<file path="config.mk">
export PLATFORM = ihp-sg13g2
export DESIGN_NAME = uart_xcvr_param
export DESIGN_NICKNAME = d
export VERILOG_FILES = /design/src/rtl/uart_xcvr_param.sv
export SDC_FILE = /design/constraint.sdc
export NUM_CORES = 1
export LEC_CHECK = 0
export ABC_AREA = 1
export BUFFER_PORTS_ARGS = -buffer_cell sg13g2_buf_2
export CAP_MARGIN = 15
export CORE_MARGIN = 20
export CORE_UTILIZATION = 35
export DETAILED_ROUTE_END_ITERATION = 6
export PLACE_DENSITY = 0.47
export SLEW_MARGIN = 10
export SYNTH_ARGS = -nofsm -noshare
export SYNTH_HDL_FRONTEND = slang
export SYNTH_SLANG_ARGS = --single-unit
</file>
<file path="constraint.sdc">
create_clock -name clk -period 3.8 [get_ports clk]
set_input_delay 0.19 -clock clk [delete_from_list [all_inputs] [get_ports clk]]
set_output_delay 0.19 -clock clk [all_outputs]
set_load 0.01 [all_outputs]
</file>
<file path="src/rtl/uart_xcvr_param.sv">
// uart_xcvr_param: parametrised UART transceiver with TX/RX FIFOs; even parity when UART_PARITY_EN is defined
module uart_xcvr_param #(
  parameter int DATA_BITS    = 8,
  parameter int CLKS_PER_BIT = 868,
  parameter int FIFO_DEPTH   = 8
) (
  input  logic                 clk,
  input  logic                 rst,
  input  logic                 uart_rx,
  output logic                 uart_tx,
  input  logic                 tx_wr,
  input  logic [DATA_BITS-1:0] tx_data,
  output logic                 tx_full,
  output logic                 tx_busy,
  input  logic                 rx_rd,
  output logic [DATA_BITS-1:0] rx_data,
  output logic                 rx_empty,
  output logic                 rx_frame_err,
  output logic                 rx_overrun
);
  localparam int AW = $clog2(FIFO_DEPTH);
  localparam int CW = $clog2(CLKS_PER_BIT);
  localparam int IW = $clog2(DATA_BITS);
  localparam logic [CW-1:0] LAST = CW'(CLKS_PER_BIT - 1);
  localparam logic [CW-1:0] HALF = CW'(CLKS_PER_BIT / 2 - 1);
  localparam logic [IW-1:0] TOP  = IW'(DATA_BITS - 1);
  typedef enum logic [2:0] {IDLE, START, DATA, PARITY, STOP} state_t;
`ifdef UART_PARITY_EN
  localparam state_t AFTER_DATA = PARITY;
`else
  localparam state_t AFTER_DATA = STOP;
`endif
  function automatic logic full_f(input logic [AW:0] w, input logic [AW:0] r);
    return (w ^ r) == {1'b1, {AW{1'b0}}};
  endfunction
  logic [DATA_BITS-1:0] tx_mem [FIFO_DEPTH];
  logic [AW:0]          tx_wp, tx_rp, tx_wp_n, tx_rp_n;
  logic                 tx_ne, tx_pop, tx_push, tx_tick;
  logic [DATA_BITS-1:0] tx_head, tx_sh;
  state_t               tx_st;
  logic [CW-1:0]        tx_cnt;
  logic [IW-1:0]        tx_idx;
`ifdef UART_PARITY_EN
  logic                 tx_par;
`endif
  assign tx_ne   = tx_wp != tx_rp;
  assign tx_tick = tx_cnt == LAST;
  assign tx_head = tx_mem[tx_rp[AW-1:0]];
  assign tx_pop  = tx_ne && (tx_st == IDLE || (tx_st == STOP && tx_tick));
  assign tx_push = tx_wr && (!tx_full || tx_pop);
  assign tx_wp_n = tx_wp + {{AW{1'b0}}, tx_push};
  assign tx_rp_n = tx_rp + {{AW{1'b0}}, tx_pop};
  assign tx_busy = tx_st != IDLE || tx_ne;
  // TX FIFO pointers and registered full flag
  always_ff @(posedge clk or posedge rst)
    if (rst) begin
      tx_wp   <= '0;
      tx_rp   <= '0;
      tx_full <= 1'b0;
    end else begin
      tx_wp   <= tx_wp_n;
      tx_rp   <= tx_rp_n;
      tx_full <= full_f(tx_wp_n, tx_rp_n);
    end
  // TX FIFO storage
  always_ff @(posedge clk)
    if (tx_push) tx_mem[tx_wp[AW-1:0]] <= tx_data;
  // TX framing FSM; a pending word at the end of STOP starts the next frame with no gap
  always_ff @(posedge clk or posedge rst)
    if (rst) begin
      tx_st   <= IDLE;
      tx_cnt  <= '0;
      tx_idx  <= '0;
      tx_sh   <= '0;
      uart_tx <= 1'b1;
`ifdef UART_PARITY_EN
      tx_par  <= 1'b0;
`endif
    end else begin
      tx_cnt <= (tx_st == IDLE || tx_tick) ? '0 : tx_cnt + 1'b1;
      if (tx_pop) begin
        tx_st   <= START;
        tx_sh   <= tx_head;
        uart_tx <= 1'b0;
`ifdef UART_PARITY_EN
        tx_par  <= ^tx_head;
`endif
      end else if (tx_tick)
        case (tx_st)
          START: begin
            tx_st   <= DATA;
            tx_idx  <= '0;
            uart_tx <= tx_sh[0];
          end
          DATA:
            if (tx_idx == TOP) begin
              tx_st <= AFTER_DATA;
`ifdef UART_PARITY_EN
              uart_tx <= tx_par;
`else
              uart_tx <= 1'b1;
`endif
            end else begin
              tx_idx  <= tx_idx + 1'b1;
              tx_sh   <= tx_sh >> 1;
              uart_tx <= tx_sh[1];
            end
          PARITY: begin
            tx_st   <= STOP;
            uart_tx <= 1'b1;
          end
          STOP: begin
            tx_st   <= IDLE;
            uart_tx <= 1'b1;
          end
          default: tx_st <= IDLE;
        endcase
    end
  logic                 rx_s1, rx_s2, rx_s3;
  state_t               rx_st;
  logic [CW-1:0]        rx_cnt;
  logic [IW-1:0]        rx_idx;
  logic [DATA_BITS-1:0] rx_sh;
  logic                 rx_samp, rx_push, rx_perr, rx_full, rx_pop, rx_wr;
  logic [DATA_BITS-1:0] rx_mem [FIFO_DEPTH];
  logic [AW:0]          rx_wp, rx_rp, rx_wp_n, rx_rp_n;
  assign rx_samp = (rx_st == START) ? rx_cnt == HALF : rx_cnt == LAST;
  assign rx_push = rx_st == STOP && rx_samp && rx_s2 && !rx_perr;
`ifndef UART_PARITY_EN
  assign rx_perr = 1'b0;
`endif
  // Two-flop synchroniser plus one delayed copy for falling-edge detection
  always_ff @(posedge clk or posedge rst)
    if (rst) {rx_s3, rx_s2, rx_s1} <= 3'b111;
    else {rx_s3, rx_s2, rx_s1} <= {rx_s2, rx_s1, uart_rx};
  // RX FSM; returns to IDLE at the stop sample so a close following start bit is caught
  always_ff @(posedge clk or posedge rst)
    if (rst) begin
      rx_st        <= IDLE;
      rx_cnt       <= '0;
      rx_idx       <= '0;
      rx_sh        <= '0;
      rx_frame_err <= 1'b0;
`ifdef UART_PARITY_EN
      rx_perr      <= 1'b0;
`endif
    end else begin
      rx_frame_err <= 1'b0;
      rx_cnt <= (rx_st == IDLE || rx_samp) ? '0 : rx_cnt + 1'b1;
      case (rx_st)
        IDLE:
          if (rx_s3 && !rx_s2) rx_st <= START;
        START:
          if (rx_samp) begin
            rx_st  <= rx_s2 ? IDLE : DATA;
            rx_idx <= '0;
          end
        DATA:
          if (rx_samp) begin
            rx_sh  <= {rx_s2, rx_sh[DATA_BITS-1:1]};
            rx_idx <= rx_idx + 1'b1;
            if (rx_idx == TOP) rx_st <= AFTER_DATA;
          end
        PARITY:
          if (rx_samp) begin
            rx_st <= STOP;
`ifdef UART_PARITY_EN
            rx_perr <= rx_s2 ^ (^rx_sh);
`endif
          end
        STOP:
          if (rx_samp) begin
            rx_st        <= IDLE;
            rx_frame_err <= !rx_s2 || rx_perr;
          end
        default: rx_st <= IDLE;
      endcase
    end
  assign rx_pop  = rx_rd && !rx_empty;
  assign rx_full = full_f(rx_wp, rx_rp);
  assign rx_wr   = rx_push && (!rx_full || rx_pop);
  assign rx_wp_n = rx_wp + {{AW{1'b0}}, rx_wr};
  assign rx_rp_n = rx_rp + {{AW{1'b0}}, rx_pop};
  assign rx_data = rx_mem[rx_rp[AW-1:0]];
  // RX FIFO; storage is cleared so the show-ahead head reads zero after reset
  always_ff @(posedge clk or posedge rst)
    if (rst) begin
      rx_wp      <= '0;
      rx_rp      <= '0;
      rx_empty   <= 1'b1;
      rx_overrun <= 1'b0;
      for (int i = 0; i < FIFO_DEPTH; i++) rx_mem[i] <= '0;
    end else begin
      rx_wp    <= rx_wp_n;
      rx_rp    <= rx_rp_n;
      rx_empty <= rx_wp_n == rx_rp_n;
      if (rx_push && !rx_wr) rx_overrun <= 1'b1;
      if (rx_wr) rx_mem[rx_wp[AW-1:0]] <= rx_sh;
    end
endmodule

</file>
==> results.sh, run 1 <==
export IMPL_wl_mm=30.5
export IMPL_r2r_end="rx_mem[43]"
export IMPL_cts_buffers=49
export IMPL_fill_cells=3087
export IMPL_clockBufferDepth=3
export IMPL_path_clk_slew_ps=30
export IMPL_htreeDepth=5
export IMPL_die_area_um2=69500
export IMPL_routed_via_density=5.77
export IMPL_dr_pass1_iters=4
export IMPL_antenna_found_initial=0
export IMPL_drv_slew=0
export IMPL_fin_setup_tns_ps=0
export IMPL_pre_cts_ws_ps=1880
export IMPL_core_area_um2=48900
export IMPL_yosys_warnings=1
export IMPL_setup_viol=0
export IMPL_rows=58
export IMPL_io_pin_count=27
export IMPL_io_buffers=26
export IMPL_grt_pass1_wl_mm=48.9
export IMPL_detailed_place_hpwl_mm=22.2
export IMPL_ir_drop_mv=6.10
export IMPL_area_growth_pct=13.4
export IMPL_r2r_setup_slack_ps=1870
export IMPL_drive_gt1_share_pct=8.79
export IMPL_p_per_area_nw_per_um2=333
export IMPL_hold_buffers=1
export IMPL_ys_types=30
export IMPL_ys_ff_latch=200
export IMPL_grt_pass1_vias=7760
export IMPL_post_dp_cell_area_um2=18300
export IMPL_final_cell_count_no_fill=1286
export IMPL_critPathLaunchType="flop"
export IMPL_clock_sinks=200
export IMPL_avgRoutedWirePerCell_um=23.7
export IMPL_crit_path_end_kind="output port"
export IMPL_min_period_ps=2200
export IMPL_ff_latch_area_um2=9800
export IMPL_crit_buf_inv=7
export IMPL_failed_checks="max-fanout violations"
export IMPL_hold_viol=0
export IMPL_antenna_left=0
export IMPL_whs_ps=71.4
export IMPL_cp_required_ps=3610
export IMPL_arrival_ps=2010
export IMPL_rsz0062_at_grt="no"
export IMPL_route_detailed_drc=0
export IMPL_finalCritPeriodShare_pct=57.8
export IMPL_status="complete, but fails checks"
export IMPL_crit_slowest_cell="dfrbpq_1"
export IMPL_reg2reg_from="rx_st[0]"
export IMPL_relSlewSlack_pct=87.2
export IMPL_drv_fanout=1
export IMPL_insertedDiodeCount=0
export IMPL_worstHoldPathType="primary input to flop"
export IMPL_fp_dieH_um=264
export IMPL_crit_path_max_incr_delay_ps=220
export IMPL_utilization_pct=40.5
export IMPL_rr_worst_depth=10
export IMPL_multi_input_area_um2=6410
export IMPL_hold_path_startpoint="tx_wr"
export IMPL_clock_latency_ps=370
export IMPL_root_buffer="buf_8"
export IMPL_overflow=0
export IMPL_yosysSeqAreaShare_pct=56.0
export IMPL_timing_fmax_ghz=0.455
export IMPL_netlist_area_um2=17500
export IMPL_crit_family="buffers and inverters"
export IMPL_grt_start_max_net_pins=17
export IMPL_fin_area_um2=19800
export IMPL_first_iter_violations=295
export IMPL_fin_ws_ps=1600
export IMPL_p_total_mw=6.61
export IMPL_cts_resized=0
export IMPL_cts_setup_buffers=0
export IMPL_fin_skew_ps=8.30
export IMPL_cellLeakagePower_nw=1910
export IMPL_syn_inst=1101
export IMPL_final_nets=1293
export IMPL_die_w_um=264
export IMPL_hold_depth=3
export IMPL_path_class="flop to output port"
export IMPL_crit_fanout=8
export IMPL_grt_use_total_pct=5.94
export IMPL_hold_path_end="tx_wp[1]"
export IMPL_cap_viol_max_count=0
export IMPL_path_cells="inv_1 -> buf_1 -> buf_1 -> buf_1 -> buf_1 -> buf_1 -> a21oi_1 -> o21ai_1 -> o21ai_1 -> mux2_1 -> buf_2"
export IMPL_vias=7426
export IMPL_start_util_pct=35.8
export IMPL_avgSynthCellArea_um2=15.9
export IMPL_taps=0
export IMPL_place_gp_congestion=0.465
export IMPL_critPathMostFrequentCell="buf_1"
export IMPL_cts_tree="built"
export IMPL_dp_cells=1228
export IMPL_tightest_slew_ps=320
-- worst max path at each step --
| stage | startpoint | end | slack [ps] | depth (start not counted) |
|---|---|---|---|---|
| floorplan | rst | rx_cnt[0] | 1080 | 1 |
| global placement | rx_st[0] | rx_mem[0] | 1940 | 10 |
| detailed placement | rx_st[0] | rx_mem[4] | 1880 | 10 |
| CTS | rx_rp[2] | rx_data[1] | 1570 | 11 |
| global route | rx_rp[2] | rx_data[1] | 1400 | 11 |
| finish | rx_rp[2] | rx_data[1] | 1600 | 11 |
-- routing by layer --
layer | GRT usage, % | routed length (um) | vias up
Metal1 | - | - | 4057
Metal2 | 14.6 | 16600 | 3327
Metal5 | 0 | 0 | -
Metal3 | 9.70 | 13600 | 42
Metal4 | 0 | 293 | 0
-- report_power, final --
group          total, mW  switching (mW)  internal, mW
logic               1.02           0.616         0.407
clock network       1.91           0.656          1.26
registers           3.67           0.186          3.48
total               6.61            1.46          5.15
-- registers in the layout, indices dropped and copies added (netlist names), 3 cells and up --
signal,flops
tx_st,3
tx_cnt,10
rx_wp,4
tx_rp,4
rx_mem,64
rx_rp,4
rx_st,3
rx_sh,8
tx_sh,8
tx_mem,64
tx_idx,3
tx_wp,4
rx_idx,3
rx_cnt,10
-- tightest hold or removal path, cell delays in order --
cell     delay, ps
buf_2           80
nand4_1         70
nand2_1         70
-- final cells by class --
class / count / area share, %
Tie cell: 64 / 2.34
Timing Repair Buffer: 122 / 4.75
Inverter: 121 / 3.38
Clock buffer: 49 / 7.58
Sequential cell: 200 / 49.4
Clock inverter: 8 / 0.220
Multi-Input combinational cell: 722 / 32.3
-- synthesized netlist by cell type, drive strengths merged --
master	n	area, um^2
a21o	11	140
a21oi	51	474
a22oi	9	97.6
and2	2	18.1
buf	57	608
dfrbpq	200	9800
inv	121	671
mux2	8	145
nand2	223	1700
nand2b	36	332
nand3	40	363
nand4	6	65.3
nor2	63	468
nor3	27	274
nor4	1	21.8
o21ai	226	2050
or2	2	18.1
tiehi	1	7.26
xnor2	13	189
xor2	4	58.1
-- cells in the final DEF, fill, tap and decap left out, drive strengths merged --
| cell | Yosys | final |
|---|---|---|
| dfrbpq | 200 | 200 |
| mux2 | 8 | 8 |
| nand2 | 223 | 223 |
| nor3 | 27 | 27 |
| a22oi | 9 | 9 |
| or2 | 2 | 2 |
| nand4 | 6 | 6 |
| nand2b | 36 | 36 |
| dlygate4sd3 | 0 | 1 |
| inv | 121 | 129 |
| buf | 57 | 170 |
| and2 | 2 | 2 |
| nor2 | 63 | 63 |
| o21ai | 226 | 226 |
| tiehi | 1 | 64 |
| nand3 | 40 | 40 |
| a21oi | 51 | 51 |
| xor2 | 4 | 4 |
| a21o | 11 | 11 |
| xnor2 | 13 | 13 |
| nor4 | 1 | 1 |
-- cells by family (layout without fill, tap and decap cells) --
group / count (synthesis) / count (layout) / synth area share, %
multiplexers: 8 / 8 / 0.830
AND/OR/NAND/NOR: 400 / 400 / 18.6
AO/OA/AOI/OAI: 297 / 297 / 15.8
buffers and inverters: 178 / 300 / 7.31
flip-flops: 200 / 200 / 56.0
other: 1 / 64 / 0.0415
XOR/XNOR: 17 / 17 / 1.41
No activity file was read; power rests on OpenSTA's default activity.
==> run 2: changes to the inputs <==
Settings changed: ABC_AREA 1 to 0.
Clock period 3.8 ns to 2.2 ns, I/O delays scaled along.
==> run 2 against run 1 <==
  * The run still ends with max-fanout violations unresolved
  * Flip-flop and latch count stayed put
  * Cell count is 28% lower
  * Clock-buffer cell count stayed put
  * Total power is 84% higher
  * Combinational power is 140% higher
  * Routed wire length is 3.9% lower
  * Largest cell class unchanged
==> results.sh, run 2 <==
export IMPL_critPathCapture="rx_data[5]"
export IMPL_netlist_area_um2=17500
export IMPL_clock_latency_ps=390
export IMPL_failed_checks="max-fanout violations"
export IMPL_cts_buffers=49
export IMPL_rsz0062_at_grt="no"
export IMPL_critPathLaunchType="flop"
export IMPL_dr_pass1_iters=4
export IMPL_wl_mm=29.3
export IMPL_root_buffer="buf_8"
export IMPL_r2r_end="tx_mem[5][3]"
export IMPL_avgSynthCellArea_um2=22.9
export IMPL_fin_ws_ps=206
export IMPL_cellLeakagePower_nw=1950
export IMPL_intPower_mw=9.71
export IMPL_yosysMostFrequentCell="dfrbpq_1"
export IMPL_yosys_warnings=1
export IMPL_synth_top_flop_cell="dfrbpq_1"
export IMPL_yosysSeqAreaShare_pct=56.0
export IMPL_grt_pass1_vias=6456
export IMPL_finalCritPeriodShare_pct=90.6
export IMPL_die_w_um=264
export IMPL_grt_start_max_net_pins=17
export IMPL_area_growth_pct=13.0
export IMPL_final_nets=930
export IMPL_routed_via_density=6.39
export IMPL_ys_ff_latch=200
export IMPL_pre_cts_ws_ps=159
export IMPL_worstHoldPathType="primary input to flop"
export IMPL_status="complete, but fails checks"
export IMPL_drv_slew=0
export IMPL_path_class="flop to output port"
export IMPL_tightest_slew_ps=410
export IMPL_syn_inst=765
export IMPL_fin_area_um2=19800
export IMPL_ys_types=38
export IMPL_reg2reg_from="tx_cnt[8]"
export IMPL_io_buffers=26
export IMPL_avgRoutedWirePerCell_um=31.7
export IMPL_io_pin_count=27
export IMPL_path_clk_slew_ps=30
export IMPL_setup_viol=0
export IMPL_clock_sinks=200
export IMPL_start_util_pct=35.8
export IMPL_antenna_left=0
export IMPL_fin_skew_ps=24.1
export IMPL_final_cell_mix="200 x dfrbpq_1, 156 x mux2_1, 66 x buf_1"
export IMPL_htreeDepth=5
export IMPL_timing_fmax_ghz=0.502
export IMPL_clockBufferDepth=3
export IMPL_first_iter_violations=215
export IMPL_p_sw_share_pct=20.2
export IMPL_clkPwrFrac_pct=27.0
export IMPL_drv_fanout=1
export IMPL_antenna_found_initial=0
export IMPL_cap_viol_max_count=0
export IMPL_p_per_area_nw_per_um2=616
export IMPL_fill_cells=2878
export IMPL_post_dp_cell_area_um2=18000
export IMPL_cp_required_ps=2090
export IMPL_p_comb_share_pct=19.9
export IMPL_die_area_um2=69500
export IMPL_switching_power_mw=2.46
export IMPL_crit_fanout=8
export IMPL_overflow=0
export IMPL_p_seq_share_pct=53.1
export IMPL_crit_path_end_kind="output port"
export IMPL_core_area_um2=48900
export IMPL_hold_viol=0
export IMPL_drive_gt1_share_pct=9.86
export IMPL_place_gp_congestion=0.472
export IMPL_arrival_ps=1880
export IMPL_min_period_ps=1990
export IMPL_detailed_place_hpwl_mm=20.7
export IMPL_synthTopCellsByCount="200 x dfrbpq_1, 156 x mux2_1, 41 x buf_1, 41 x nor2_1, 37 x nand2_1"
export IMPL_rr_worst_depth=7
export IMPL_grt_pass1_wl_mm=45.9
export IMPL_cts_tree="built"
export IMPL_taps=0
export IMPL_synth_top_cell_by_area="dfrbpq_1"
export IMPL_vias=5901
export IMPL_synth_area_top_cells="dfrbpq_1 56%, mux2_1 16%, mux4_1 7.0%"
export IMPL_critPathLaunch="rx_rp[0]"
export IMPL_grt_use_total_pct=5.68
export IMPL_rows=58
export IMPL_fin_setup_tns_ps=0
export IMPL_ir_drop_mv=11.1
export IMPL_fp_dieH_um=264
export IMPL_mostFrequentLayoutCell="dfrbpq_1"
export IMPL_synth_top_area_share_pct=56.0
export IMPL_route_detailed_drc=0
export IMPL_insertedDiodeCount=0
export IMPL_relSlewSlack_pct=83.6
export IMPL_r2r_setup_slack_ps=350
export IMPL_whs_ps=140
## run 2: cell types whose count changed in the layout (fill, tap and decap cells not counted), moves of 32 or more
| cell | before | now |
|---|---|---|
| o21ai_1 | 226 | 27 |
| mux4_1 | 0 | 32 |
| mux2_1 | 8 | 156 |
| a21oi_1 | 49 | 9 |
| nand2_1 | 201 | 36 |
| inv_1 | 124 | 39 |
## run 2: worst max-delay path: stages (launching register included)
cell      delay, ps
dfrbpq_1        300
buf_1           360
buf_2           330
mux4_1          290
mux2_1          130
buf_2            90
## run 2: layer usage
layer | routed length, um | GRT usage, %
Metal2 | 15600 | 13.8
Metal3 | 13300 | 9.41
Metal4 | 293 | 0
Metal5 | 7 | 0
## run 2: worst min path at each step
stage	startpoint	to	slack, ps	cells past startpoint
after floorplan	uart_rx	rx_s1	160	1
after global placement	rx_s1	rx_s2	190	0
after detailed placement	rx_s1	rx_s2	180	0
after CTS	rx_rd	rx_rp[0]	120	3
after global routing	rx_rd	rx_rp[0]	100	3
final	rx_rd	rx_rp[0]	140	3
## run 2: area by class of cell
cell class	instances	area, um^2	share of cell area, %
Clock buffer	49	1500	7.61
Clock inverter	8	43.5	0.220
Inverter	32	176	0.890
Multi-Input combinational cell	463	6850	34.6
Sequential cell	200	9800	49.6
Tie cell	64	464	2.35
Timing Repair Buffer	107	940	4.75
## run 2: repair_timing
item,in CTS,in global routing
endpoints found under the setup margin,4,18
pin swaps,0,2
setup buffers,0,2
resized for setup,1,1
endpoints found under the hold margin,36,0
cloned,0,0
hold buffers,10,0
## run 2: cells by family after synthesis
logic type / synth area share, %
compound gates: 3.55
xor+xnor: 3.73
buf+inv: 4.88
flops: 56.0
mux: 23.1
other cells: 0.0415
simple gates: 8.68
## run 2: power groups by stage
stage          sequential, mW  clock [mW]  combinational (mW)
2_1_floorplan            6.32           0                2.15
3_3_place_gp             6.50           0                2.42
3_5_place_dp             6.52           0                2.43
4_1_cts                  6.47        3.33                2.46
5_1_grt                  6.54        3.51                2.65
6_report                 6.46        3.28                2.43
## run 2: per-stage QoR
stage	power (mW)	utilization, %	instances
floorplan	8.47	-	828
global route	12.7	40.4	923
global placement	8.92	36.8	854
CTS	12.3	40.3	921
detailed placement	8.95	36.8	854
finish	12.2	40.4	923
==> run 3: changes to the inputs <==
Settings changed: PLACE_DENSITY 0.47 to not set.
==> run 3 against run 2 <==
  * The run still ends with max-fanout violations unresolved
  * Register-to-register slack got worse by 50 ps
  * Clock-buffer cell count unchanged
  * Clock power about the same
  * Global-route usage decreased by 0.51 points
  * Sequential share of layout area increased by 0.14 points
  * Combinational power decreased by 2%
  * Critical path depth increased by 3
  * Total power decreased by 0.47%
  * Critical path type is now flop to flop
  * Critical endpoint is now tx_mem[2][4]
  * Largest cell class unchanged
  * Highest routed layer is now Metal4
==> results.sh, run 3 (synthesized netlist as in run 2, its figures left out) <==
export IMPL_status="complete, but fails checks"
export IMPL_failed_checks="max-fanout violations"
export IMPL_intPower_mw=9.70
export IMPL_io_pin_count=27
export IMPL_cp_required_ps=2440
export IMPL_p_seq_share_pct=53.3
export IMPL_fin_area_um2=19700
export IMPL_post_dp_cell_area_um2=18000
export IMPL_die_area_um2=69500
export IMPL_relSlewSlack_pct=84.0
export IMPL_overflow=0
export IMPL_grt_use_metal3_pct=8.50
export IMPL_cts_resized=0
export IMPL_routed_via_density=6.38
export IMPL_path_cells="xor2_1 -> nor4_1 -> nor2_1 -> a21oi_1 -> nor3_2 -> nand3_1 -> buf_1 -> mux2_1"
export IMPL_crit_path_max_incr_delay_ps=350
export IMPL_crit_slowest_cell="nor4_1"
export IMPL_fp_dieH_um=264
export IMPL_antenna_found_initial=0
export IMPL_taps=0
export IMPL_area_growth_pct=12.7
export IMPL_path_clk_slew_ps=30
export IMPL_worstHoldPathType="primary input to flop"
export IMPL_drv_slew=0
export IMPL_fin_ws_ps=299
export IMPL_io_buffers=26
export IMPL_rows=58
export IMPL_grt_pass1_vias=6356
export IMPL_pre_cts_ws_ps=314
export IMPL_clkPwrFrac_pct=27.1
export IMPL_root_buffer="buf_8"
export IMPL_first_iter_violations=290
export IMPL_rr_worst_depth=8
export IMPL_utilization_pct=40.3
export IMPL_critPathCapture="tx_mem[2][4]"
export IMPL_tightest_slew_ps=402
export IMPL_drv_fanout=1
export IMPL_grt_use_total_pct=5.17
export IMPL_grt_util_metal4_pct=0
export IMPL_multi_input_area_um2=6840
export IMPL_core_area_um2=48900
export IMPL_clock_latency_ps=380
export IMPL_top_usage_layer="Metal2"
export IMPL_use_metal2_pct=12.6
export IMPL_critPathLaunchType="flop"
export IMPL_drive_gt1_share_pct=9.57
export IMPL_avgRoutedWirePerCell_um=29.1
export IMPL_fin_setup_tns_ps=0
export IMPL_setup_viol=0
export IMPL_detailed_place_hpwl_mm=18.7
export IMPL_clockBufferDepth=3
export IMPL_arrival_ps=2140
export IMPL_mostFrequentLayoutCell="dfrbpq_1"
export IMPL_reg2reg_from="tx_wp[0]"
export IMPL_cellLeakagePower_nw=1960
export IMPL_switching_power_mw=2.42
export IMPL_fin_skew_ps=18.5
export IMPL_timing_fmax_ghz=0.526
export IMPL_ff_latch_area_um2=9800
export IMPL_p_per_area_nw_per_um2=614
export IMPL_grt_pass1_wl_mm=42.7
export IMPL_ir_drop_mv=8.15
export IMPL_clock_sinks=200
export IMPL_insertedDiodeCount=0
export IMPL_finalCritPeriodShare_pct=86.4
export IMPL_cts_tree="built"
export IMPL_p_total_mw=12.1
export IMPL_path_class="flop to flop"
export IMPL_final_nets=927
export IMPL_final_cell_mix="200 x dfrbpq_1, 156 x mux2_1, 66 x buf_1"
export IMPL_place_gp_congestion=0.473
export IMPL_p_sw_share_pct=19.9
export IMPL_route_detailed_drc=0
export IMPL_rsz0062_at_grt="no"
export IMPL_grt_start_max_net_pins=17
export IMPL_antenna_left=0
export IMPL_start_util_pct=35.8
export IMPL_hold_viol=0
export IMPL_crit_fanout=8
export IMPL_dr_pass1_iters=4
export IMPL_cap_viol_max_count=0
export IMPL_p_comb_share_pct=19.6
export IMPL_r2r_end="tx_mem[2][4]"
export IMPL_r2r_setup_slack_ps=300
export IMPL_htreeDepth=5
export IMPL_critPathLaunch="tx_wp[0]"
export IMPL_vias=5867
export IMPL_wl_mm=26.7
export IMPL_cts_buffers=49
export IMPL_crit_path_end_kind="flop"
export IMPL_fill_cells=2833
export IMPL_min_period_ps=1900
export IMPL_die_w_um=264
[run 3: cell count changes in the layout (fill, tap and decap cells not counted), sizes merged]
cell | before | now
dlygate4sd3 | 10 | 9
buf | 146 | 144
[run 3: final cells by class]
class | instances | share of cell area (%)
Multi-Input combinational cell | 463 | 34.7
Sequential cell | 200 | 49.7
Tie cell | 64 | 2.36
Timing Repair Buffer | 104 | 4.51
Clock buffer | 49 | 7.63
Clock inverter | 8 | 0.221
Inverter | 32 | 0.893
[run 3: routing by layer]
layer / routed length, um / share of wire, %
Metal2: 14500 / 54
Metal3: 12000 / 45
Metal4: 247 / 0.92
Metal5: 0 / 0
[run 3: power by group through the flow]
stage               sequential (mW)  combinational (mW)  clock [mW]
global route                   6.53                2.57        3.48
global placement               6.51                2.35           0
detailed placement             6.51                2.38           0
floorplan                      6.32                2.15           0
finish                         6.46                2.38        3.28
CTS                            6.47                2.41        3.33
[run 3: repair_timing]
item / 4_1_cts / 5_1_grt
setup buffers: 0 / 0
endpoints found under the hold margin: 36 / 0
hold buffers: 9 / 0
[run 3: worst max-delay path: cells and delay by family, from the launching register on]
family,cells,cell delay (ps)
AND/OR/NAND/NOR,4,710
flip-flops,1,240
XOR/XNOR,1,160
AO/OA/AOI/OAI,1,200
buffers and inverters,1,250
multiplexers,1,220
[run 3: per-stage QoR]
stage / hold WS (ps) / instances
floorplan: 161 / 828
finish: 17.0 / 920
global route: 24.2 / 920
CTS: 1.97 / 920
global placement: 185 / 854
detailed placement: 184 / 854
[run 3: how the worst min path moves through the flow]
stage	start	end	slack, ps	depth (start not counted)
finish	tx_data[5]	tx_mem[2][5]	20	2
global placement	rx_s1	rx_s2	180	0
global route	tx_data[5]	tx_mem[2][5]	20	2
CTS	tx_data[5]	tx_mem[1][5]	2	2
detailed placement	rx_s1	rx_s2	180	0
floorplan	uart_rx	rx_s1	160	1
